`src/rtl/mac_pkg.sv`:
```
// mac_pkg: instruction bit positions and default sizing shared by the MAC column files.
package mac_pkg;
    localparam int LOAD        = 0;
    localparam int EXEC        = 1;
    localparam int ACC         = 2;
    localparam int DEF_BW      = 4;
    localparam int DEF_PR      = 8;
    localparam int DEF_NUM_COL = 8;
endpackage

```
`src/rtl/mac_col_acc_if.sv`:
```
// mac_col_acc_if: instruction/operand bus between neighbouring MAC columns.
interface mac_col_acc_if import mac_pkg::*; #(
    parameter int BW      = DEF_BW,
    parameter int PR      = DEF_PR,
    parameter int BW_PSUM = 2*BW+6
);
    logic [2:0]                i_inst;
    logic [2*PR*BW-1:0]        q_in;
    logic [2*PR*BW-1:0]        q_out;
    logic [2:0]                o_inst;
    logic signed [BW_PSUM-1:0] out;
    logic                      fifo_wr;
    logic                      key_ready;
    modport master (output i_inst, q_in, input q_out, o_inst, out, fifo_wr, key_ready);
    modport slave (input i_inst, q_in, output q_out, o_inst, out, fifo_wr, key_ready);
endinterface

```
`src/rtl/mac_tree.sv`:
```
// mac_tree: registered signed element products feeding a full-width adder tree.
module mac_tree import mac_pkg::*; #(
    parameter int BW = DEF_BW,
    parameter int PR = DEF_PR
) (
    input  logic                                 clk,
    input  logic                                 reset,
    input  logic [2*PR*BW-1:0]                   i_a,
    input  logic [2*PR*BW-1:0]                   i_b,
    output logic signed [2*BW+$clog2(2*PR)-1:0]  o_sum
);
    localparam int SW = 2*BW + $clog2(2*PR);
    logic signed [2*BW-1:0] r_prod [2*PR];
    // Operands widened first so the product carries its full 2*BW bits.
    always_ff @(posedge clk)
        for (int i = 0; i < 2*PR; i++)
            r_prod[i] <= reset ? '0 : (2*BW)'($signed(i_a[i*BW +: BW])) * (2*BW)'($signed(i_b[i*BW +: BW]));
    always_comb begin
        o_sum = '0;
        for (int i = 0; i < 2*PR; i++)
            o_sum = o_sum + SW'(r_prod[i]);
    end
endmodule

```
`src/rtl/mac_col_acc.sv`:
```
// mac_col_acc: one systolic column; captures a key, forwards query/instruction, emits dot products.
// Optional MAC_COL_ACC_SAT_EN makes the accumulate add saturate instead of wrap.
module mac_col_acc import mac_pkg::*; #(
    parameter int BW      = DEF_BW,
    parameter int PR      = DEF_PR,
    parameter int BW_PSUM = 2*BW+6,
    parameter int NUM_COL = DEF_NUM_COL,
    parameter int COL_ID  = 0
) (
    input logic          clk,
    input logic          reset,
    mac_col_acc_if.slave bus
);
    localparam int SW = 2*BW + $clog2(2*PR);
    localparam int CW = $clog2(NUM_COL + 2);
    // Number of earlier loads seen when the capturing load arrives.
    localparam logic [CW-1:0] KEY_AT = CW'(NUM_COL - COL_ID);
    logic [2:0]                r_o_inst;
    logic [2*PR*BW-1:0]        r_query;
    logic [2*PR*BW-1:0]        r_key;
    logic [CW-1:0]             r_cnt;
    logic                      r_key_ready;
    logic                      r_v1;
    logic                      r_acc1;
    logic                      r_fifo_wr;
    logic signed [BW_PSUM-1:0] r_out;
    logic signed [SW-1:0]      w_sum;
    logic signed [BW_PSUM-1:0] w_ext;
    logic signed [BW_PSUM-1:0] w_nxt;
    logic                      w_ld;
    logic                      w_ex;
    logic                      w_cnt_en;
    logic                      w_hit;
    assign w_ld     = r_o_inst[LOAD];
    assign w_ex     = r_o_inst[EXEC] & ~w_ld;
    assign w_cnt_en = w_ld & ~r_key_ready;
    assign w_hit    = w_cnt_en & (r_cnt == KEY_AT);
    assign w_ext    = BW_PSUM'(w_sum);
    mac_tree #(.BW(BW), .PR(PR)) u_tree (
        .clk   (clk),
        .reset (reset),
        .i_a   (r_key),
        .i_b   (bus.q_in),
        .o_sum (w_sum)
    );
`ifdef MAC_COL_ACC_SAT_EN
    localparam logic signed [BW_PSUM-1:0] MAXV = {1'b0, {(BW_PSUM-1){1'b1}}};
    localparam logic signed [BW_PSUM-1:0] MINV = {1'b1, {(BW_PSUM-1){1'b0}}};
    logic signed [BW_PSUM:0] w_add;
    assign w_add = (BW_PSUM+1)'(r_out) + (BW_PSUM+1)'(w_ext);
    // Top two bits disagree exactly when the sum left the BW_PSUM range.
    assign w_nxt = ~r_acc1 ? w_ext :
                   (w_add[BW_PSUM] != w_add[BW_PSUM-1]) ? (w_add[BW_PSUM] ? MINV : MAXV) :
                   w_add[BW_PSUM-1:0];
`else
    assign w_nxt = r_acc1 ? r_out + w_ext : w_ext;
`endif
    always_ff @(posedge clk) begin
        if (reset) begin
            r_o_inst    <= '0;
            r_query     <= '0;
            r_key       <= '0;
            r_cnt       <= '0;
            r_key_ready <= 1'b0;
            r_v1        <= 1'b0;
            r_acc1      <= 1'b0;
            r_fifo_wr   <= 1'b0;
            r_out       <= '0;
        end else begin
            r_o_inst  <= bus.i_inst;
            r_v1      <= w_ex;
            r_acc1    <= r_o_inst[ACC];
            r_fifo_wr <= r_v1;
            if (w_ld | r_o_inst[EXEC]) r_query <= bus.q_in;
            if (w_cnt_en) r_cnt <= w_hit ? '0 : r_cnt + 1'b1;
            if (w_hit) r_key <= bus.q_in;
            if (w_hit) r_key_ready <= 1'b1;
            if (r_v1) r_out <= w_nxt;
        end
    end
    assign bus.q_out     = r_query;
    assign bus.o_inst    = r_o_inst;
    assign bus.out       = r_out;
    assign bus.fifo_wr   = r_fifo_wr;
    assign bus.key_ready = r_key_ready;
endmodule

```
`src/flat_wrapper.sv`:
```
// flat-port wrapper written by rule: the top's interface ports become plain ports
module mac_col_acc_flat import mac_pkg::*;
#(
    parameter int BW      = DEF_BW,
    parameter int PR      = DEF_PR,
    parameter int BW_PSUM = 2*BW+6,
    parameter int NUM_COL = DEF_NUM_COL,
    parameter int COL_ID  = 0
)
  (clk, reset, bus_i_inst, bus_q_in, bus_q_out, bus_o_inst, bus_out, bus_fifo_wr, bus_key_ready);
  mac_col_acc_if #(.BW(BW), .PR(PR), .BW_PSUM(BW_PSUM)) bus_i ();
  input logic clk;
  input logic reset;
  input wire logic [$bits(bus_i.i_inst)-1:0] bus_i_inst;
  input wire logic [$bits(bus_i.q_in)-1:0] bus_q_in;
  output wire logic [$bits(bus_i.q_out)-1:0] bus_q_out;
  output wire logic [$bits(bus_i.o_inst)-1:0] bus_o_inst;
  output wire logic [$bits(bus_i.out)-1:0] bus_out;
  output wire logic [$bits(bus_i.fifo_wr)-1:0] bus_fifo_wr;
  output wire logic [$bits(bus_i.key_ready)-1:0] bus_key_ready;
  assign bus_i.i_inst = bus_i_inst;
  assign bus_i.q_in = bus_q_in;
  assign bus_q_out = bus_i.q_out;
  assign bus_o_inst = bus_i.o_inst;
  assign bus_out = bus_i.out;
  assign bus_fifo_wr = bus_i.fifo_wr;
  assign bus_key_ready = bus_i.key_ready;
  mac_col_acc #(.BW(BW), .PR(PR), .BW_PSUM(BW_PSUM), .NUM_COL(NUM_COL), .COL_ID(COL_ID)) u_core (.clk(clk), .reset(reset), .bus(bus_i));
endmodule
```
`config.mk`:
```
export PLATFORM = asap7
export DESIGN_NAME = mac_col_acc_flat
export DESIGN_NICKNAME = d
export VERILOG_FILES = /design/src/rtl/mac_pkg.sv /design/src/rtl/mac_col_acc_if.sv /design/src/rtl/mac_tree.sv /design/src/rtl/mac_col_acc.sv /design/src/flat_wrapper.sv
export SDC_FILE = /design/constraint.sdc
export NUM_CORES = 1
export LEC_CHECK = 0
export BUFFER_PORTS_ARGS = -buffer_cell BUFx2_ASAP7_75t_R
export CELL_PAD_IN_SITES_DETAIL_PLACEMENT = 1
export CELL_PAD_IN_SITES_GLOBAL_PLACEMENT = 2
export CORE_AREA = 2 2 39.2 20.9
export CORNER = BC
export CTS_BUF_LIST = BUFx16f_ASAP7_75t_R
export DETAILED_ROUTE_END_ITERATION = 8
export DIE_AREA = 0 0 41.2 22.9
export GPL_TIMING_DRIVEN = 1
export PLACE_DENSITY_LB_ADDON = 0.1
export SYNTH_ARGS = -nofsm -noshare
export SYNTH_HDL_FRONTEND = slang
export SYNTH_SLANG_ARGS = --single-unit
```
`constraint.sdc`:
```
# times in ps, capacitances in fF
create_clock -name clk -period 1220 [get_ports clk]
set_clock_uncertainty 20 [all_clocks]
set_input_delay 61 -clock clk [delete_from_list [all_inputs] [get_ports clk]]
set_output_delay 61 -clock clk [all_outputs]
set_load 0.5 [all_outputs]
```
`asap7_excerpts/config.mk`:
```
# Excerpt of asap7/config.mk
# A value set with ?= is a default, which the design's own settings replace.
export DONT_USE_CELLS          = *x1p*_ASAP7* *xp*_ASAP7*
export DONT_USE_CELLS          += SDF* ICG*
export IO_PLACER_H             ?= M4
export IO_PLACER_V             ?= M5
export MIN_ROUTING_LAYER       ?= M2
export MIN_CLK_ROUTING_LAYER   ?= M4
export MAX_ROUTING_LAYER       ?= M7
```
`asap7_excerpts/tech.lef`:
```
# Excerpt of asap7/lef/asap7_tech_1x_201209.lef
LAYER M2
  TYPE ROUTING ;
  DIRECTION HORIZONTAL ;
  WIDTH 0.018 ;
  PITCH 0.045 0.036 ;
END M2
LAYER M3
  TYPE ROUTING ;
  DIRECTION VERTICAL ;
  PITCH 0.036 ;
  WIDTH 0.018 ;
END M3
LAYER M4
  TYPE ROUTING ;
  DIRECTION HORIZONTAL ;
  PITCH 0.048 ;
  WIDTH 0.024 ;
END M4
LAYER M5
  TYPE ROUTING ;
  DIRECTION VERTICAL ;
  PITCH 0.048 ;
  WIDTH 0.024 ;
END M5
LAYER M6
  TYPE ROUTING ;
  DIRECTION HORIZONTAL ;
  PITCH 0.064 ;
  WIDTH 0.032 ;
END M6
LAYER M7
  TYPE ROUTING ;
  DIRECTION VERTICAL ;
  PITCH 0.064 ;
  WIDTH 0.032 ;
  TYPE ROUTING ;
  DIRECTION VERTICAL ;
END M7
# Excerpt of asap7/lef/asap7sc7p5t_28_R_1x_220121a.lef
SITE asap7sc7p5t
  CLASS CORE ;
  SIZE 0.054 BY 0.270 ;
END asap7sc7p5t
```
`asap7_excerpts/setRC.tcl`:
```
# Excerpt of asap7/setRC.tcl
# kohm/um and fF/um, for estimates until the routed wires are extracted.
set_layer_rc -layer M2 -resistance 4.62311E-02 -capacitance 1.84542E-01
set_layer_rc -layer M3 -resistance 3.63251E-02 -capacitance 1.53955E-01
set_layer_rc -layer M4 -resistance 2.03083E-02 -capacitance 1.89434E-01
set_layer_rc -layer M5 -resistance 1.93005E-02 -capacitance 1.71593E-01
set_layer_rc -layer M6 -resistance 1.18619E-02 -capacitance 1.76146E-01
set_layer_rc -layer M7 -resistance 1.25311E-02 -capacitance 1.47030E-01
set_wire_rc -signal -resistance 3.23151E-02 -capacitance 1.73323E-01
set_wire_rc -clock -resistance 5.13971E-02 -capacitance 1.44549E-01
```
`asap7_excerpts/cells.lib`:
```
/* An excerpt, not the whole library; the values are those that the flow read. Cells: for some kinds
   of gate, the type with the most instances after synthesis of run 1. It also covers part of the
   worst setup path after layout of run 1. Delay tables are given for some arcs of that path, cut to
   the rows and columns near its slews and loads. Where several tables fit an arc's edges, the
   slowest sets its delay; tables that set no delay on this path are left out. Further tables are
   examples, with their first few index points only. Units and nominal conditions, the same in each
   file, are given once. Everything else is left out. */
/* asap7/lib/NLDM/asap7sc7p5t_INVBUF_RVT_FF_nldm_220122.lib.gz */
library (asap7sc7p5t_INVBUF_RVT_FF_nldm_211120) {
  delay_model : table_lookup;
  capacitive_load_unit (1,ff);
  leakage_power_unit : "1pW";
  time_unit : "1ps";
  voltage_unit : "1V";
  nom_temperature : 0;
  nom_voltage : 0.77;
  operating_conditions (PVT_0P77V_0C) {
    process : 1;
    temperature : 0;
    voltage : 0.77;
  }
  lu_table_template (delay_template_7x7_x1) {
    variable_1 : input_net_transition;
    variable_2 : total_output_net_capacitance;
  }
  cell (INVx1_ASAP7_75t_R) {
    area : 0.04374;
    leakage_power () {
      value : 32.6162;
    }
    pin (Y) {
      direction : output;
      function : "!A";
      timing () {
        related_pin : "A";
        timing_sense : negative_unate;
        timing_type : combinational;
        cell_fall (delay_template_7x7_x1) {
          index_1 ("20, 40, 80");
          index_2 ("1.44, 2.88, 5.76, 11.52");
          values ( \
            "10.1602, 14.3589, 21.2492, 34.4354", \
            "13.0167, 18.6943, 27.2499, 40.9069", \
            "16.525, 24.021, 35.6269, 53.035" \
          );
        }
      }
    }
    pin (A) {
      direction : input;
      capacitance : 0.683716;
      rise_capacitance : 0.683678;
      fall_capacitance : 0.683716;
    }
  }
}
/* asap7/lib/NLDM/asap7sc7p5t_OA_RVT_FF_nldm_211120.lib.gz */
library (asap7sc7p5t_OA_RVT_FF_nldm_211120) {
  lu_table_template (delay_template_7x7_x1) {
    variable_1 : input_net_transition;
    variable_2 : total_output_net_capacitance;
  }
  cell (OAI21x1_ASAP7_75t_R) {
    area : 0.11664;
    pin (Y) {
      direction : output;
      function : "(!A1 * !A2) + (!B)";
      timing () {
        related_pin : "A1";
        timing_sense : negative_unate;
        timing_type : combinational;
        cell_fall (delay_template_7x7_x1) {
          index_1 ("10, 20, 40");
          index_2 ("2.88, 5.76");
          values ( \
            "11.2231, 17.0461", \
            "12.9308, 18.9553", \
            "15.4485, 22.4005" \
          );
        }
      }
    }
    pin (A1) {
      direction : input;
      capacitance : 1.23921;
      rise_capacitance : 1.23921;
      fall_capacitance : 1.22492;
    }
    pin (A2) {
      direction : input;
      capacitance : 1.07892;
      rise_capacitance : 1.07761;
      fall_capacitance : 1.07892;
    }
    pin (B) {
      direction : input;
      capacitance : 1.37889;
      rise_capacitance : 1.37827;
      fall_capacitance : 1.37889;
    }
  }
}
/* asap7/lib/NLDM/asap7sc7p5t_SIMPLE_RVT_FF_nldm_211120.lib.gz */
library (asap7sc7p5t_SIMPLE_RVT_FF_nldm_250407) {
  lu_table_template (delay_template_7x7) {
    variable_1 : input_net_transition;
    variable_2 : total_output_net_capacitance;
  }
  cell (AND2x2_ASAP7_75t_R) {
    area : 0.08748;
    cell_leakage_power : 91.3895;
    leakage_power () {
      value : 91.3895;
    }
    pin (Y) {
      direction : output;
      function : "(A * B)";
    }
    pin (A) {
      direction : input;
      capacitance : 0.565527;
      rise_capacitance : 0.565527;
      fall_capacitance : 0.554236;
    }
    pin (B) {
      direction : input;
      capacitance : 0.577011;
      rise_capacitance : 0.576139;
      fall_capacitance : 0.577011;
    }
  }
  cell (FAx1_ASAP7_75t_R) {
    area : 0.20412;
    pin (CON) {
      direction : output;
      function : "(!A * !B) + (!A * !CI) + (!B * !CI)";
    }
    pin (SN) {
      direction : output;
      function : "(A * B * !CI) + (A * !B * CI) + (!A * B * CI) + (!A * !B * !CI)";
      timing () {
        related_pin : "CON";
        timing_sense : negative_unate;
        timing_type : combinational_fall;
        when : "(A * B * !CI)";
        cell_fall (delay_template_7x7) {
          index_1 ("20, 40, 80, 160");
          index_2 ("0.72, 1.44, 2.88, 5.76");
          values ( \
            "10.9948, 13.9784, 18.8342, 27.9217", \
            "13.8285, 17.8343, 24.2401, 34.3816", \
            "17.2182, 22.5335, 31.1232, 44.5893", \
            "21.0474, 28.0809, 39.5553, 57.6479" \
          );
        }
      }
    }
    pin (A) {
      direction : input;
      capacitance : 2.04328;
      rise_capacitance : 2.04328;
      fall_capacitance : 2.0414;
    }
    pin (B) {
      direction : input;
      capacitance : 2.24198;
      rise_capacitance : 2.23871;
      fall_capacitance : 2.24198;
    }
    pin (CI) {
      direction : input;
      capacitance : 1.65129;
      rise_capacitance : 1.64904;
      fall_capacitance : 1.65129;
    }
  }
  cell (NAND2x1_ASAP7_75t_R) {
    area : 0.08748;
    cell_leakage_power : 73.0228;
    leakage_power () {
      value : 73.0228;
    }
    pin (Y) {
      direction : output;
      function : "(!A) + (!B)";
    }
    pin (A) {
      direction : input;
      capacitance : 1.07898;
      rise_capacitance : 1.07898;
      fall_capacitance : 1.04531;
    }
    pin (B) {
      direction : input;
      capacitance : 1.08055;
      rise_capacitance : 1.07894;
      fall_capacitance : 1.08055;
    }
  }
  cell (OR3x2_ASAP7_75t_R) {
    area : 0.10206;
    pin (Y) {
      direction : output;
      function : "(A) + (B) + (C)";
      timing () {
        related_pin : "B";
        timing_sense : positive_unate;
        timing_type : combinational;
        cell_fall (delay_template_7x7) {
          index_1 ("5, 10, 20");
          index_2 ("1.44, 2.88, 5.76");
          values ( \
            "23.9023, 26.8267, 31.5432", \
            "24.965, 27.8852, 32.607", \
            "27.2098, 30.1221, 34.8466" \
          );
        }
      }
    }
    pin (A) {
      direction : input;
      capacitance : 0.654571;
      rise_capacitance : 0.654571;
      fall_capacitance : 0.653536;
    }
    pin (B) {
      direction : input;
      capacitance : 0.613134;
      rise_capacitance : 0.601292;
      fall_capacitance : 0.613134;
    }
    pin (C) {
      direction : input;
      capacitance : 0.643408;
      rise_capacitance : 0.630368;
      fall_capacitance : 0.643408;
    }
  }
}
/* asap7/lib/NLDM/asap7sc7p5t_SEQ_RVT_FF_nldm_220123.lib */
library (asap7sc7p5t_SEQ_RVT_FF_nldm_220123) {
  power_lut_template (passive_power_template_7x1) {
    variable_1 : input_transition_time;
  }
  cell (DFFHQNx1_ASAP7_75t_R) {
    area : 0.2916;
    leakage_power () {
      value : 150.698;
    }
    pin (QN) {
      direction : output;
      function : "IQN";
    }
    pin (CLK) {
      direction : input;
      capacitance : 0.52201;
      rise_capacitance : 0.517449;
      fall_capacitance : 0.52201;
      internal_power () {
        when : "(!D * !QN)";
        fall_power (passive_power_template_7x1) {
          index_1 ("5, 10, 20");
          values ( \
            "0.729938, 0.724046, 0.718802" \
          );
        }
      }
    }
    pin (D) {
      direction : input;
      capacitance : 0.62135;
      rise_capacitance : 0.62135;
      fall_capacitance : 0.619256;
    }
    ff (IQN,IQNN) {
      clocked_on : "CLK";
      next_state : "!D";
    }
  }
}
```
; ---- Yosys cells after proc, flatten, opt, wreduce, memory -nomap -nowiden
; Memory sizes are Yosys's and may differ from the RTL's.
; Index checks and enable logic that the tools add are counted.
[totals]
ram_bits = 128
latch_bits = 0
n_memories = 1
romBits = 0
out_inout_bits = 83
reg_bits = 153
[op_classes]
n_mux = 18
magnitude_cmp = 0
bitwise = 6
n_reduce_logical = 0
n_eq_ne = 1
shift = 0
div_mod_pow = 0
mul = 16
add_sub_neg = 17
[memory_table]
columns = memory, words, word_bits, rd, rd_clocked_by_memory_dff, wr, line
row1 = u_core.u_tree.r_prod, 16, 8, 16, 0, 16, mac_tree.sv:13  ; logic signed [2*BW-1:0] r_prod [2*PR];
[op_table]
columns = op, n
row1 = $add A12 B8 Y12, 11
row2 = $mul A4 B4 Y8, 16
row3 = $mux W8, 16
row4 = $add A14 B12 Y14, 1
row5 = $mux W14, 1
row6 = $add A11 B8 Y12, 1
row7 = $add A10 B8 Y11, 1
row8 = $add A9 B8 Y10, 1
row9 = $add A8 B8 Y9, 1
row10 = $add A4 B1 Y4 const B, 1
row11 = $eq A4 B4 Y1 const B, 1
row12 = $mux W4, 1
row13 = $and A1 B1 Y1, 3
row14 = $not A1 Y1, 2
row15 = $or A1 B1 Y1, 1

; ---- Logic depth before layout (Yosys ltp)
; Gate-level depths: netlist of run 1.
[depth]
ltp_word = 17
depth_mapped = 27
depth_no_buf = 27

; ---- Hierarchy
; A second synthesis of run 1 with hierarchy kept.
[hier_totals]
cells_unflattened = 2383
area_unflattened_um2 = 304.912
[modules_own_cells]
columns = module, n_inst, cells_per_inst, area_per_inst_um2
row1 = mac_tree, 1, 1544, 199.819
row2 = mac_col_acc, 1, 839, 105.093

; ---- Least setup slack after synthesis of run 1
; No wires, ideal clock.
[synth_timing]
kind = register to register
startpoint = memory u_core.u_tree.r_prod[0][18] (netlist name)
endpoint = register u_core.r_out[12] (netlist: u_core.bus.out[12])
path_stages_with_launch = 26
arrival_time_ps = 722.3
t_required_ps = 1191.2
n_path_buf = 0
synth_period_minus_slack_ps = 751.1
slack_ps = 468.9
cell_sequence = DFFHQNx1 > INVx1 > FAx1 > FAx1 > FAx1 > INVx1 > FAx1 > FAx1 > FAx1 > INVx1 > AND3x1 > FAx1 > INVx1 > FAx1 > INVx1 > FAx1 > INVx1 > FAx1 > OA31x2 > OA22x2 > OA21x2 > OAI21x1 > MAJx2 > MAJx2 > OA21x2 > OR3x2
[synth_lines]
columns = element, line
row1 = "start, declared", mac_tree.sv:13
row2 = "end signal, assigned", mac_col_acc.sv:78  ; if (r_v1) r_out <= w_nxt;
row3 = "end, declared", mac_col_acc.sv:26  ; logic signed [BW_PSUM-1:0] r_out;

; ---- The excerpt's cells in the synthesized netlist of run 1
[synth_cells_by_type]
columns = cell_type, n, area_um2
row1 = INVx1, 432, 18.896
row2 = DFFHQNx1, 281, 81.940
row3 = AND2x2, 248, 21.695
row4 = NAND2x1, 247, 21.608
row5 = FAx1, 241, 49.193
row6 = OAI21x1, 12, 1.400
row7 = OR3x2, 2, 0.204
row8 = other types (42), 883, 106.726
row9 = all cells, 2346, 301.660

; ---- Slew, load and delay along the final worst setup path of run 1
; Extracted parasitics: loads include the wires, and delays are computed at the effective capacitance, not at the whole load.
[layout_path_start]
kind = register to register
launch_clock_arrival_ps = 56.2
[layout_path_arcs]
columns = cell_type, pins, edge_in_out, wire_delay_in_ps, input_transition_ps, output_load_fF, cell_delay_ps
row1 = DFFHQNx1, CLK to QN, rise to fall, 0.0, 12.5, 1.04, 36.0
row2 = INVx1, A to Y, fall to rise, 0.1, 14.7, 2.07, 11.8
row3 = FAx1, A to SN, rise to fall, 0.1, 16.1, 2.43, 50.8
row4 = FAx1, B to SN, fall to fall, 0.2, 51.7, 2.40, 60.6
row5 = FAx1, B to CON, fall to rise, 0.2, 52.2, 0.76, 26.9
row6 = FAx1, CON to SN, rise to fall, 0.0, 33.6, 0.79, 13.2
row7 = INVx1, A to Y, fall to rise, 0.1, 26.0, 2.29, 15.6
row8 = FAx1, B to SN, rise to fall, 0.1, 20.1, 2.60, 53.2
row9 = FAx1, B to SN, fall to fall, 0.4, 55.3, 2.56, 63.1
row10 = FAx1, B to CON, fall to rise, 0.4, 54.7, 11.12, 83.1
row11 = FAx1, CON to SN, rise to fall, 0.0, 147.6, 4.98, 50.4
row12 = INVx1, A to Y, fall to rise, 0.9, 102.0, 2.28, 28.0
row13 = (+2 left out), --, --, --, --, --, --
row14 = INVx1, A to Y, rise to fall, 0.0, 27.5, 3.00, 16.2
row15 = FAx1, B to CON, fall to rise, 0.3, 21.1, 2.40, 28.4
row16 = INVx1, A to Y, rise to fall, 0.4, 46.5, 3.09, 20.1
row17 = FAx1, CI to CON, fall to rise, 0.2, 25.9, 4.45, 39.3
row18 = OA31x2, A1 to Y, rise to rise, 0.4, 66.8, 0.87, 34.6
row19 = OA22x2, B2 to Y, rise to rise, 0.1, 9.0, 3.09, 19.9
row20 = OA21x2, B to Y, rise to rise, 0.4, 14.1, 2.09, 18.9
row21 = OAI21x1, A1 to Y, rise to fall, 0.3, 11.8, 3.82, 13.2
row22 = MAJx2, B to Y, fall to fall, 0.4, 23.0, 1.11, 25.1
row23 = MAJx2, C to Y, fall to fall, 0.1, 8.4, 2.04, 21.4
row24 = OA21x2, B to Y, fall to fall, 0.1, 11.1, 0.70, 13.4
row25 = OR3x2, B to Y, fall to fall, 0.1, 6.2, 0.70, 22.7
[layout_capture]
arrival_time_ps = 878.9
t_required_ps = 1254.8
slack_ps = 375.9

==> impl_metrics.toml, run 1 <==
[power_and_ir_drop]
seqPwrFrac_pct = 16.6
intPower_mw = 1.23
cellPowerDensity_mw_per_mm2 = 7260
comb_power_share_pct = 72.1
vdd_ir_drop_max_uv = 8370
total_power_mw = 2.31
p_sw_share_pct = 46.8
clockPowerShare_pct = 11.2
p_leak_nw = 223
p_sw_mw = 1.08

[clock_tree]
cts.sinks = 281
postCtsSetupRepairBufs = 0
cts-root-buf = "BUFx16f"
clock_path_buffers = 3
cts.htree.levels = 1
clkSlewWorstSetupHoldPaths_ps = 15
cts_resized = 0
cts-hold-fix-buffers = 26
clk-insertion-delay-late_ps = 60
cts_tree = "built"
cts_buffers = 16

[layout]
final_cell_area_sq_um = 318
finalNonFillerCells = 2617
drive_gt1_share_pct = 39.9
layout_common_cells = "432 x INVx1, 281 x DFFHQNx1, 247 x AND2x2, 247 x NAND2x1, 241 x FAx1"
fin_nets = 2748
final_core_util_pct = 46.0
nFillCells = 4378
mostFrequentLayoutCell = "INVx1"
n_antenna_cell = 0
area_delta_synth_final_pct = 5.39

[worst_hold_path]
min_delay_path_depth = 2
min_from = "bus_q_in[60]"
holdPathEnd = "u_core.u_tree.r_prod[1][56]$_SDFF_PP0_"
hold_class = "in -> reg"

[yosys]
ys_warn_count = 1
ys_seq_area_share_pct = 27.2
synth_cells = 2346
synth_area_sq_um = 302
synthFlopType = "DFFHQNx1"
syn_area_per_cell_sq_um = 0.129
synthesis.nets = 2656
yosys_register_bits = 281
synth.distinct_cells = 49
synthArstFlopShare_pct = 0

[floorplanning]
dieArea_sq_um = 943
ios = 152
fp.coreArea_sq_um = 691
fp-row-count = 69
die_w_um = 41.2
dieHeight_um = 22.9
initial_core_util_pct = 43.6

[drt]
drt_first_pass_iters = 4
viasPerCell = 7.19
routed_wl_mm = 6.43
wire_per_inst_um = 2.46
drtIter0Drc = 572
drc = 0
num_vias = 18800
ant_nets = 0

[timing]
slew_headroom_pct = 9.91
worstMarginPinSlew_ps = 288
hold_violations = 0
fmax_ghz = 1.18
setup_viol = 0
fin_crit_sh_pct = 69.2
setup_tns_ps = 0
slew_viol_final = 0
rsz0062_at_grt = "no"
fin_crit_ps = 844

[global_routing]
grt_util_m4_pct = 1.95
m3_usage_pct = 12.5
grt_pass1_vias = 18000
grtUsagem2_pct = 24.4
grt.busiest_layer = "M2"
grt_max_degree = 95
globalRouteOverflowTotal = 0
grt_first_pass_wirelength_mm = 10.1
grt_use_total_pct = 8.13

[critical_path]
cp_data_arrival_time_ps = 879
crit_required_ps = 1255
r2r_cells = 22
startpoint_type = "flip-flop"
critPathKind = "reg -> reg"
r2r_end = "u_core.bus.out[12]$_SDFFE_PP0P_"
worstSetupEndpointType = "flip-flop"
worstPathMaxFanout = 11
r2r_setup_slack_ps = 376
reg2reg_from = "u_core.u_tree.r_prod[1][4]$_SDFF_PP0_"

[placement]
dp_hpwl_mm = 5.07
place.gp.congestion = 0.549
io_buffers = 151
post_dp_cell_area_sq_um = 310
dp_cells = 2567

[run]
cap_violations = 0

[status]
status = "completed"
## Yosys cell counts, types with 13 or more instances
| cell type | count | area [sq um] |
|---|---|---|
| AO32x1 | 13 | 1.52 |
| XOR2x2 | 65 | 10.4 |
| NOR2x1 | 37 | 3.24 |
| OA211x2 | 185 | 21.6 |
| INVx1 | 432 | 18.9 |
| AND2x2 | 248 | 21.7 |
| OA21x2 | 23 | 2.35 |
| AND3x1 | 81 | 7.09 |
| AOI21x1 | 20 | 2.33 |
| OR3x1 | 34 | 2.97 |
| MAJx2 | 28 | 3.67 |
| DFFHQNx1 | 281 | 81.9 |
| AO21x1 | 31 | 2.71 |
| BUFx2 | 103 | 7.51 |
| XNOR2x2 | 194 | 31.1 |
| FAx1 | 241 | 49.2 |
| NAND2x1 | 247 | 21.6 |
## state kept, by name, summed over array words and instances, names as in the netlist
register / cells
u_core.bus.fifo_wr: 1
u_core.bus.key_ready: 1
u_core.bus.o_inst: 3
u_core.bus.out: 14
u_core.bus.q_out: 64
u_core.r_acc1: 1
u_core.r_cnt: 4
u_core.r_key: 64
u_core.r_v1: 1
u_core.u_tree.r_prod: 128
## final cells by class
type                       count  area [sq um]  share of cell area (%)
multi-input combinational   1523           193                    60.6
sequential                   281          81.9                    25.8
inverter                     433          19.0                    5.97
timing repair buffer         183          13.5                    4.24
clock buffer                  17          5.45                    1.72
tap                          173          5.04                    1.59
clock inverter                 7         0.423                   0.133
## metrics by stage
stage	setup WS [ps]	hold slack [ps]
after floorplan	469	16.0
final	376	7.90
after global placement	382	17.4
after global routing	340	3.32
after CTS	374	0.443
after detailed placement	370	18.3
## critical path: stages, from the launching register on
cell and delay, ps:
DFFHQNx1 36, INVx1 12, FAx1 51, FAx1 61
FAx1 40, INVx1 16, FAx1 53, FAx1 63
FAx1 134, INVx1 28, FAx1 51, INVx1 16
FAx1 28, INVx1 20, FAx1 39, OA31x2 35
OA22x2 20, OA21x2 19, OAI21x1 13, MAJx2 25
MAJx2 21, OA21x2 13, OR3x2 23
## worst max path at each step
| stage | startpoint | endpoint | slack (ps) | cells past startpoint |
|---|---|---|---|---|
| detailed placement | u_core.u_tree.r_prod[0][20]$_SDFF_PP0_ | u_core.bus.out[12]$_SDFFE_PP0P_ | 370 | 22 |
| CTS | u_core.u_tree.r_prod[1][12]$_SDFF_PP0_ | u_core.bus.out[12]$_SDFFE_PP0P_ | 374 | 22 |
| global placement | u_core.u_tree.r_prod[1][12]$_SDFF_PP0_ | u_core.bus.out[12]$_SDFFE_PP0P_ | 382 | 22 |
| global route | u_core.u_tree.r_prod[0][20]$_SDFF_PP0_ | u_core.bus.out[12]$_SDFFE_PP0P_ | 340 | 22 |
| floorplan | u_core.u_tree.r_prod[0][18]$_SDFF_PP0_ | u_core.bus.out[12]$_SDFFE_PP0P_ | 469 | 25 |
| finish | u_core.u_tree.r_prod[1][4]$_SDFF_PP0_ | u_core.bus.out[12]$_SDFFE_PP0P_ | 376 | 22 |
## logic make-up (layout without fill, tap and decap cells)
kind of cell	after synthesis	in the layout	share of synthesized area, %
AO/OA/AOI/OAI	323	323	12.8
buffers and inverters	542	640	9.01
adder cells (fa/ha/maj)	269	269	17.5
flip-flops	281	281	27.2
AND/OR/NAND/NOR	670	670	19.6
XOR/XNOR	261	261	13.9
## power groups by stage
stage	clock, mW	combinational, mW	sequential [mW]
after floorplan	0	1.53	0.392
after global placement	0	1.64	0.395
after detailed placement	0	1.66	0.395
after CTS	0.264	1.67	0.384
after global routing	0.275	1.76	0.384
final	0.259	1.66	0.384
## metal layers
| metal | vias to the layer above | wire (um) |
|---|---|---|
| M7 | - | 0 |
| M5 | 0 | 156 |
| M1 | 6965 | - |
| M6 | 0 | 0 |
| M4 | 112 | 462 |
| M3 | 751 | 2450 |
| M2 | 11000 | 3360 |
(Power assumes the default switching activity.)
==> run 2: changes to the inputs <==
--- a/config.mk
+++ b/config.mk
@@ -8,11 +8,11 @@
 export BUFFER_PORTS_ARGS = -buffer_cell BUFx2_ASAP7_75t_R
 export CELL_PAD_IN_SITES_DETAIL_PLACEMENT = 1
 export CELL_PAD_IN_SITES_GLOBAL_PLACEMENT = 2
-export CORE_AREA = 2 2 39.2 20.9
+export CORE_AREA = 2 2 42.5 22.5
 export CORNER = BC
 export CTS_BUF_LIST = BUFx16f_ASAP7_75t_R
 export DETAILED_ROUTE_END_ITERATION = 8
-export DIE_AREA = 0 0 41.2 22.9
+export DIE_AREA = 0 0 44.5 24.5
 export GPL_TIMING_DRIVEN = 1
 export PLACE_DENSITY_LB_ADDON = 0.1
 export SYNTH_ARGS = -nofsm -noshare
==> constraint.sdc (replaced) <==
# times in ps, capacitances in fF
create_clock -name clk -period 770 [get_ports clk]
set_clock_uncertainty 20 [all_clocks]
set_input_delay 38.5 -clock clk [delete_from_list [all_inputs] [get_ports clk]]
set_output_delay 38.5 -clock clk [all_outputs]
set_load 0.5 [all_outputs]
==> run 2 against run 1 <==
Against the previous run: wire length rose by 8.9%; power is 64% higher; sequential share of layout area fell by 1.0 points; sequential cell count did not move; clock power up 76%; worst setup slack lost 350 ps; first-iteration DRC count down 12%; utilization decreased by 5.6 points; critical endpoint is now u_core.bus.out[10]$_SDFFE_PP0P_; largest cell class unchanged.
==> impl_metrics.toml, run 2 (same netlist as run 1, synthesis figures left out) <==
[status]
status = "completed"

[clock_tree]
clk-insertion-delay-late_ps = 64
cts_tree = "built"
cts_buffers = 16
clkSlewWorstSetupHoldPaths_ps = 22
cts-root-buf = "BUFx16f"
clock_path_buffers = 3
cts.htree.levels = 1
cts.sinks = 281

[critical_path]
cp_data_arrival_time_ps = 774
worstPathMaxFanout = 4
worstSetupEndpointType = "flip-flop"
crit_required_ps = 805
critPathKind = "reg -> reg"
r2r_cells = 25
r2r_setup_slack_ps = 30
r2r_end = "u_core.bus.out[10]$_SDFFE_PP0P_"
startpoint_type = "flip-flop"
reg2reg_from = "u_core.u_tree.r_prod[0][18]$_SDFF_PP0_"

[floorplanning]
fp.coreArea_sq_um = 819
dieHeight_um = 24.5
ios = 152
initial_core_util_pct = 36.8
die_w_um = 44.5
fp-row-count = 75
dieArea_sq_mm = 0.00109

[power_and_ir_drop]
cellPowerDensity_mw_per_mm2 = 11400
vdd_ir_drop_max_uv = 12100
p_leak_nw = 233
total_power_mw = 3.78

[layout]
regMostFlops = "u_core.u_tree.r_prod"
mostFrequentLayoutCell = "INVx1"
final_core_util_pct = 40.5
ff_latch_area_sq_um = 81.9
area_delta_synth_final_pct = 9.83
largest_register_ffs = 128
final_cell_area_sq_um = 331
fin_nets = 2902
n_antenna_cell = 0
nFillCells = 4928
layout_common_cells = "430 x INVx1, 303 x BUFx2, 281 x DFFHQNx1, 247 x AND2x2, 247 x NAND2x1"
multi_input_area_sq_um = 193
drive_gt1_share_pct = 43.7

[global_routing]
grt_max_degree = 86
globalRouteOverflowTotal = 0
grt_use_total_pct = 7.70
grt_first_pass_wirelength_mm = 10.8
grt_pass1_vias = 19000

[drt]
drc = 0
ant_nets = 0
viasPerCell = 7.06
num_vias = 19700
drt_first_pass_iters = 4
drtIter0Drc = 503
wire_per_inst_um = 2.51
routed_wl_mm = 7.01

[timing]
slew_headroom_pct = 41.6
setup_viol = 0
worstMarginPinSlew_ps = 187
slew_viol_final = 0
hold_violations = 0
fin_ws_ps = 30.5
fin_crit_sh_pct = 96.0
fmax_ghz = 1.35
fin_crit_ps = 740

[worst_hold_path]
holdPathEnd = "u_core.u_tree.r_prod[1][16]$_SDFF_PP0_"
hold_class = "in -> reg"
min_from = "bus_q_in[40]"
min_delay_path_depth = 4

[placement]
pre_cts_slack_ps = -37.6
dp_hpwl_mm = 5.32
io_buffers = 151
post_dp_cell_area_sq_um = 313
place.gp.congestion = 0.558

[run]
cap_violations = 0
run 2: changes by cell type in the layout (fill, tap and decap cells not counted), sizes merged:
cell	delta
BUF	+157
INV	+1
run 2: critical path, stage by stage, from the launching register on:
cell and delay, ps:
DFFHQNx1 36, INVx1 12, FAx1 49, FAx1 54
FAx1 48, INVx1 14, FAx1 49, FAx1 56
FAx1 34, INVx1 16, AND3x4 22, FAx1 20
INVx1 14, FAx1 38, INVx1 16, FAx1 19
INVx1 20, FAx1 27, AO33x2 38, OA22x2 23
OA21x2 16, OA211x2 22, AO21x1 16, AO32x1 23
AO21x1 18, AND2x4 13
run 2: layout make-up:
cell class | count | area share, %
clock buffer | 20 | 1.94
clock inverter | 8 | 0.154
inverter | 433 | 5.73
multi-input combinational | 1523 | 58.2
sequential | 281 | 24.7
tap | 188 | 1.65
timing repair buffer | 337 | 7.62
run 2: worst max-delay path by stage:
stage	startpoint	endpoint	slack, ps	cells past startpoint
6_report	u_core.u_tree.r_prod[0][18]$_SDFF_PP0_	u_core.bus.out[10]$_SDFFE_PP0P_	30	25
5_1_grt	u_core.u_tree.r_prod[1][34]$_SDFF_PP0_	u_core.bus.out[12]$_SDFFE_PP0P_	-1	25
4_1_cts	u_core.u_tree.r_prod[0][18]$_SDFF_PP0_	u_core.bus.out[12]$_SDFFE_PP0P_	3	25
3_5_place_dp	u_core.u_tree.r_prod[1][12]$_SDFF_PP0_	u_core.bus.out[12]$_SDFFE_PP0P_	-38	22
3_3_place_gp	u_core.u_tree.r_prod[1][12]$_SDFF_PP0_	u_core.bus.out[12]$_SDFFE_PP0P_	-27	22
2_1_floorplan	u_core.u_tree.r_prod[0][18]$_SDFF_PP0_	u_core.bus.out[12]$_SDFFE_PP0P_	19	25
run 2: repair_timing:
action,in CTS,in global routing
hold endpoints to repair,150,0
gates resized for setup,0,3
pin swaps,1,18
hold buffers,152,0
setup buffers,2,4
endpoints found under the setup margin,4,3
run 2: layer usage:
layer	GRT usage (%)	wire length, um	vias to the layer above
M7	0	0	-
M5	1.08	183	0
M6	0	0	0
M2	22.8	3750	11600
M3	12.1	2650	691
M1	-	-	7278
M4	1.97	424	122
run 2: stage by stage:
stage	instances	hold WS (ps)	setup TNS, ps
6_report	2790	4.89	0
5_1_grt	2790	2.14	-1.19
4_1_cts	2786	0.0617	0
3_5_place_dp	2604	19.4	-92.2
3_3_place_gp	2604	20.1	-50.7
2_1_floorplan	2346	16.0	0
run 2: where the power goes:
part           switching (mW)  internal [mW]  total, mW
Clock                   0.216          0.241      0.457
Sequential             0.0226          0.585      0.608
Combinational            1.52           1.21       2.72
Total                    1.75           2.03       3.78
==> run 3: changes to the inputs <==
--- a/config.mk
+++ b/config.mk
@@ -8,11 +8,11 @@
 export BUFFER_PORTS_ARGS = -buffer_cell BUFx2_ASAP7_75t_R
 export CELL_PAD_IN_SITES_DETAIL_PLACEMENT = 1
 export CELL_PAD_IN_SITES_GLOBAL_PLACEMENT = 2
-export CORE_AREA = 2 2 42.5 22.5
+export CORE_AREA = 2 2 40.5 21.5
 export CORNER = BC
 export CTS_BUF_LIST = BUFx16f_ASAP7_75t_R
 export DETAILED_ROUTE_END_ITERATION = 8
-export DIE_AREA = 0 0 44.5 24.5
+export DIE_AREA = 0 0 42.5 23.5
 export GPL_TIMING_DRIVEN = 1
 export PLACE_DENSITY_LB_ADDON = 0.1
 export SYNTH_ARGS = -nofsm -noshare
==> constraint.sdc (replaced) <==
# times in ps, capacitances in fF
create_clock -name clk -period 790 [get_ports clk]
set_clock_uncertainty 20 [all_clocks]
set_input_delay 39.5 -clock clk [delete_from_list [all_inputs] [get_ports clk]]
set_output_delay 39.5 -clock clk [all_outputs]
set_load 0.5 [all_outputs]
==> run 3 against run 2 <==
Against the previous run: sequential cell count did not move; global-route usage fell by 0.081 points; non-clock buffer count fell by 17; critical path depth did not move; sequential share of layout area rose by 0.11 points; sequential power fell by 3%; combinational power fell by 7%; die area fell by 8.4%; final cell count fell by 0.93%; clock power fell by 2%; wire length fell by 10%; critical path type unchanged; critical endpoint is now u_core.bus.out[12]$_SDFFE_PP0P_.
==> impl_metrics.toml, run 3 (same netlist as run 1, synthesis figures left out) <==
[layout]
largest_register_ffs = 128
n_antenna_cell = 0
layout_common_cells = "433 x INVx1, 301 x BUFx2, 281 x DFFHQNx1, 247 x AND2x2, 247 x NAND2x1"
fin_nets = 2886
area_delta_synth_final_pct = 9.33
regMostFlops = "u_core.u_tree.r_prod"
mostFrequentLayoutCell = "INVx1"
final_cell_area_sq_um = 330
drive_gt1_share_pct = 43.2

[timing]
worstMarginPinSlew_ps = 265
setup_viol = 0
fin_crit_sh_pct = 94.8
rsz0062_at_grt = "no"
fmax_ghz = 1.33
slew_headroom_pct = 17.1
fin_crit_ps = 749
setup_tns_ps = 0
slew_viol_final = 0
hold_violations = 0

[drt]
drt_first_pass_iters = 4
ant_nets = 0
m2_length_mm = 2.94
num_vias = 19100
routed_wl_mm = 6.30
wl_m4_um = 348
wl_m3_mm = 2.84
drtIter0Drc = 455
wire_per_inst_um = 2.28
drc = 0
viasPerCell = 6.90

[floorplanning]
initial_core_util_pct = 40.9
dieHeight_um = 23.5
die_w_um = 42.5
fp-row-count = 71
dieArea_sq_um = 999
fp.coreArea_sq_um = 737
ios = 152

[clock_tree]
cts-root-buf = "BUFx16f"
cts_resized = 0
cts.htree.levels = 1
cts_buffers = 17
cts.sinks = 281
clock_path_buffers = 3
clkSlewWorstSetupHoldPaths_ps = 16
cts_tree = "built"
clk-insertion-delay-late_ps = 61

[global_routing]
globalRouteOverflowTotal = 0
grt_pass1_vias = 18600
grt_first_pass_wirelength_mm = 10.1
grt_max_degree = 95
grt_use_total_pct = 7.62

[run]
cap_violations = 0

[critical_path]
critPathKind = "reg -> reg"
startpoint_type = "flip-flop"
crit_required_ps = 824
worstPathMaxFanout = 5
worstSetupEndpointType = "flip-flop"
r2r_setup_slack_ps = 41
cp_data_arrival_time_ps = 784

[placement]
place.gp.congestion = 0.557
io_buffers = 151
post_dp_cell_area_sq_um = 311
dp_hpwl_mm = 4.83

[power_and_ir_drop]
vdd_ir_drop_max_uv = 9440
p_leak_nw = 232
cellPowerDensity_mw_per_mm2 = 10900

[status]
status = "completed"

[worst_hold_path]
hold_class = "in -> reg"
==> run 3: changes by cell type in the layout (fill, tap and decap cells not counted), sizes merged <==
cell,before,now
BUF,357,339
CKINVDC,0,1
INV,441,442
==> run 3: through the flow <==
step	cells	hold WS (ps)	setup WS (ps)	total power, mW	utilization (%)
finish	2764	4.79	40.7	3.58	44.7
global placement	2583	20.1	30.1	3.14	42.3
global route	2764	2.89	0.144	3.73	44.7
CTS	2762	0.107	21.1	3.61	44.7
detailed placement	2583	19.0	18.6	3.15	42.3
floorplan	2346	16.0	38.9	2.97	-
==> run 3: timing repair <==
action,in CTS,in global routing
setup buffers,0,2
endpoints found under the setup margin,0,2
hold buffers,150,0
hold endpoints to repair,147,0
==> run 3: power by group <==
group | leakage, nW | switching, mW | total [mW] | internal, mW
clock | 6.97 | 0.220 | 0.449 | 0.229
combinational | 179 | 1.39 | 2.54 | 1.15
sequential | 45.6 | 0.0219 | 0.592 | 0.570
total | 232 | 1.64 | 3.58 | 1.95
==> run 3: worst paths after layout <==
kind,depth (start not counted),start,to
worst max-delay path,25,u_core.u_tree.r_prod[0][10]$_SDFF_PP0_,u_core.bus.out[12]$_SDFFE_PP0P_
worst min-delay path,4,bus_q_in[60],u_core.u_tree.r_prod[1][56]$_SDFF_PP0_
worst max register to register,25,u_core.u_tree.r_prod[0][10]$_SDFF_PP0_,u_core.bus.out[12]$_SDFFE_PP0P_
worst min register to register,1,u_core.bus.o_inst[2]$_SDFF_PP0_,u_core.r_acc1$_SDFF_PP0_
==> run 3: layout make-up <==
class / instances / area [sq um]
Timing Repair Buffer: 320 / 23.8
Fill cell: 4706 / 407
Tap cell: 178 / 5.19
Sequential cell: 281 / 81.9
Inverter: 433 / 19.0
Multi-Input combinational cell: 1523 / 193
Clock inverter: 10 / 1.15
Clock buffer: 19 / 6.09
==> run 3: routing by layer <==
layer  vias to the layer above  track usage, %  share of wire, %
M4                         135            1.75               5.5
M1                        7246               -                 -
M2                       11100            20.0                47
M6                           0               0                 0
M3                         627            14.3                45
M7                           -               0                 0
M5                           0            1.15               2.7
==> run 3: worst max-delay path: stages, from the launching register on <==
cell	delay, ps
DFFHQNx1	36
INVx1	11
FAx1	46
FAx1	58
FAx1	52
INVx1	16
FAx1	48
FAx1	52
FAx1	36
INVx1	15
AND3x1	26
FAx1	19
INVx1	14
FAx1	33
INVx1	15
FAx1	22
INVx1	19
FAx1	39
OA31x2	29
OA22x2	20
OA21x2	19
OAI21x1	13
MAJx2	25
MAJx2	22
OA21x2	14
OR3x2	23
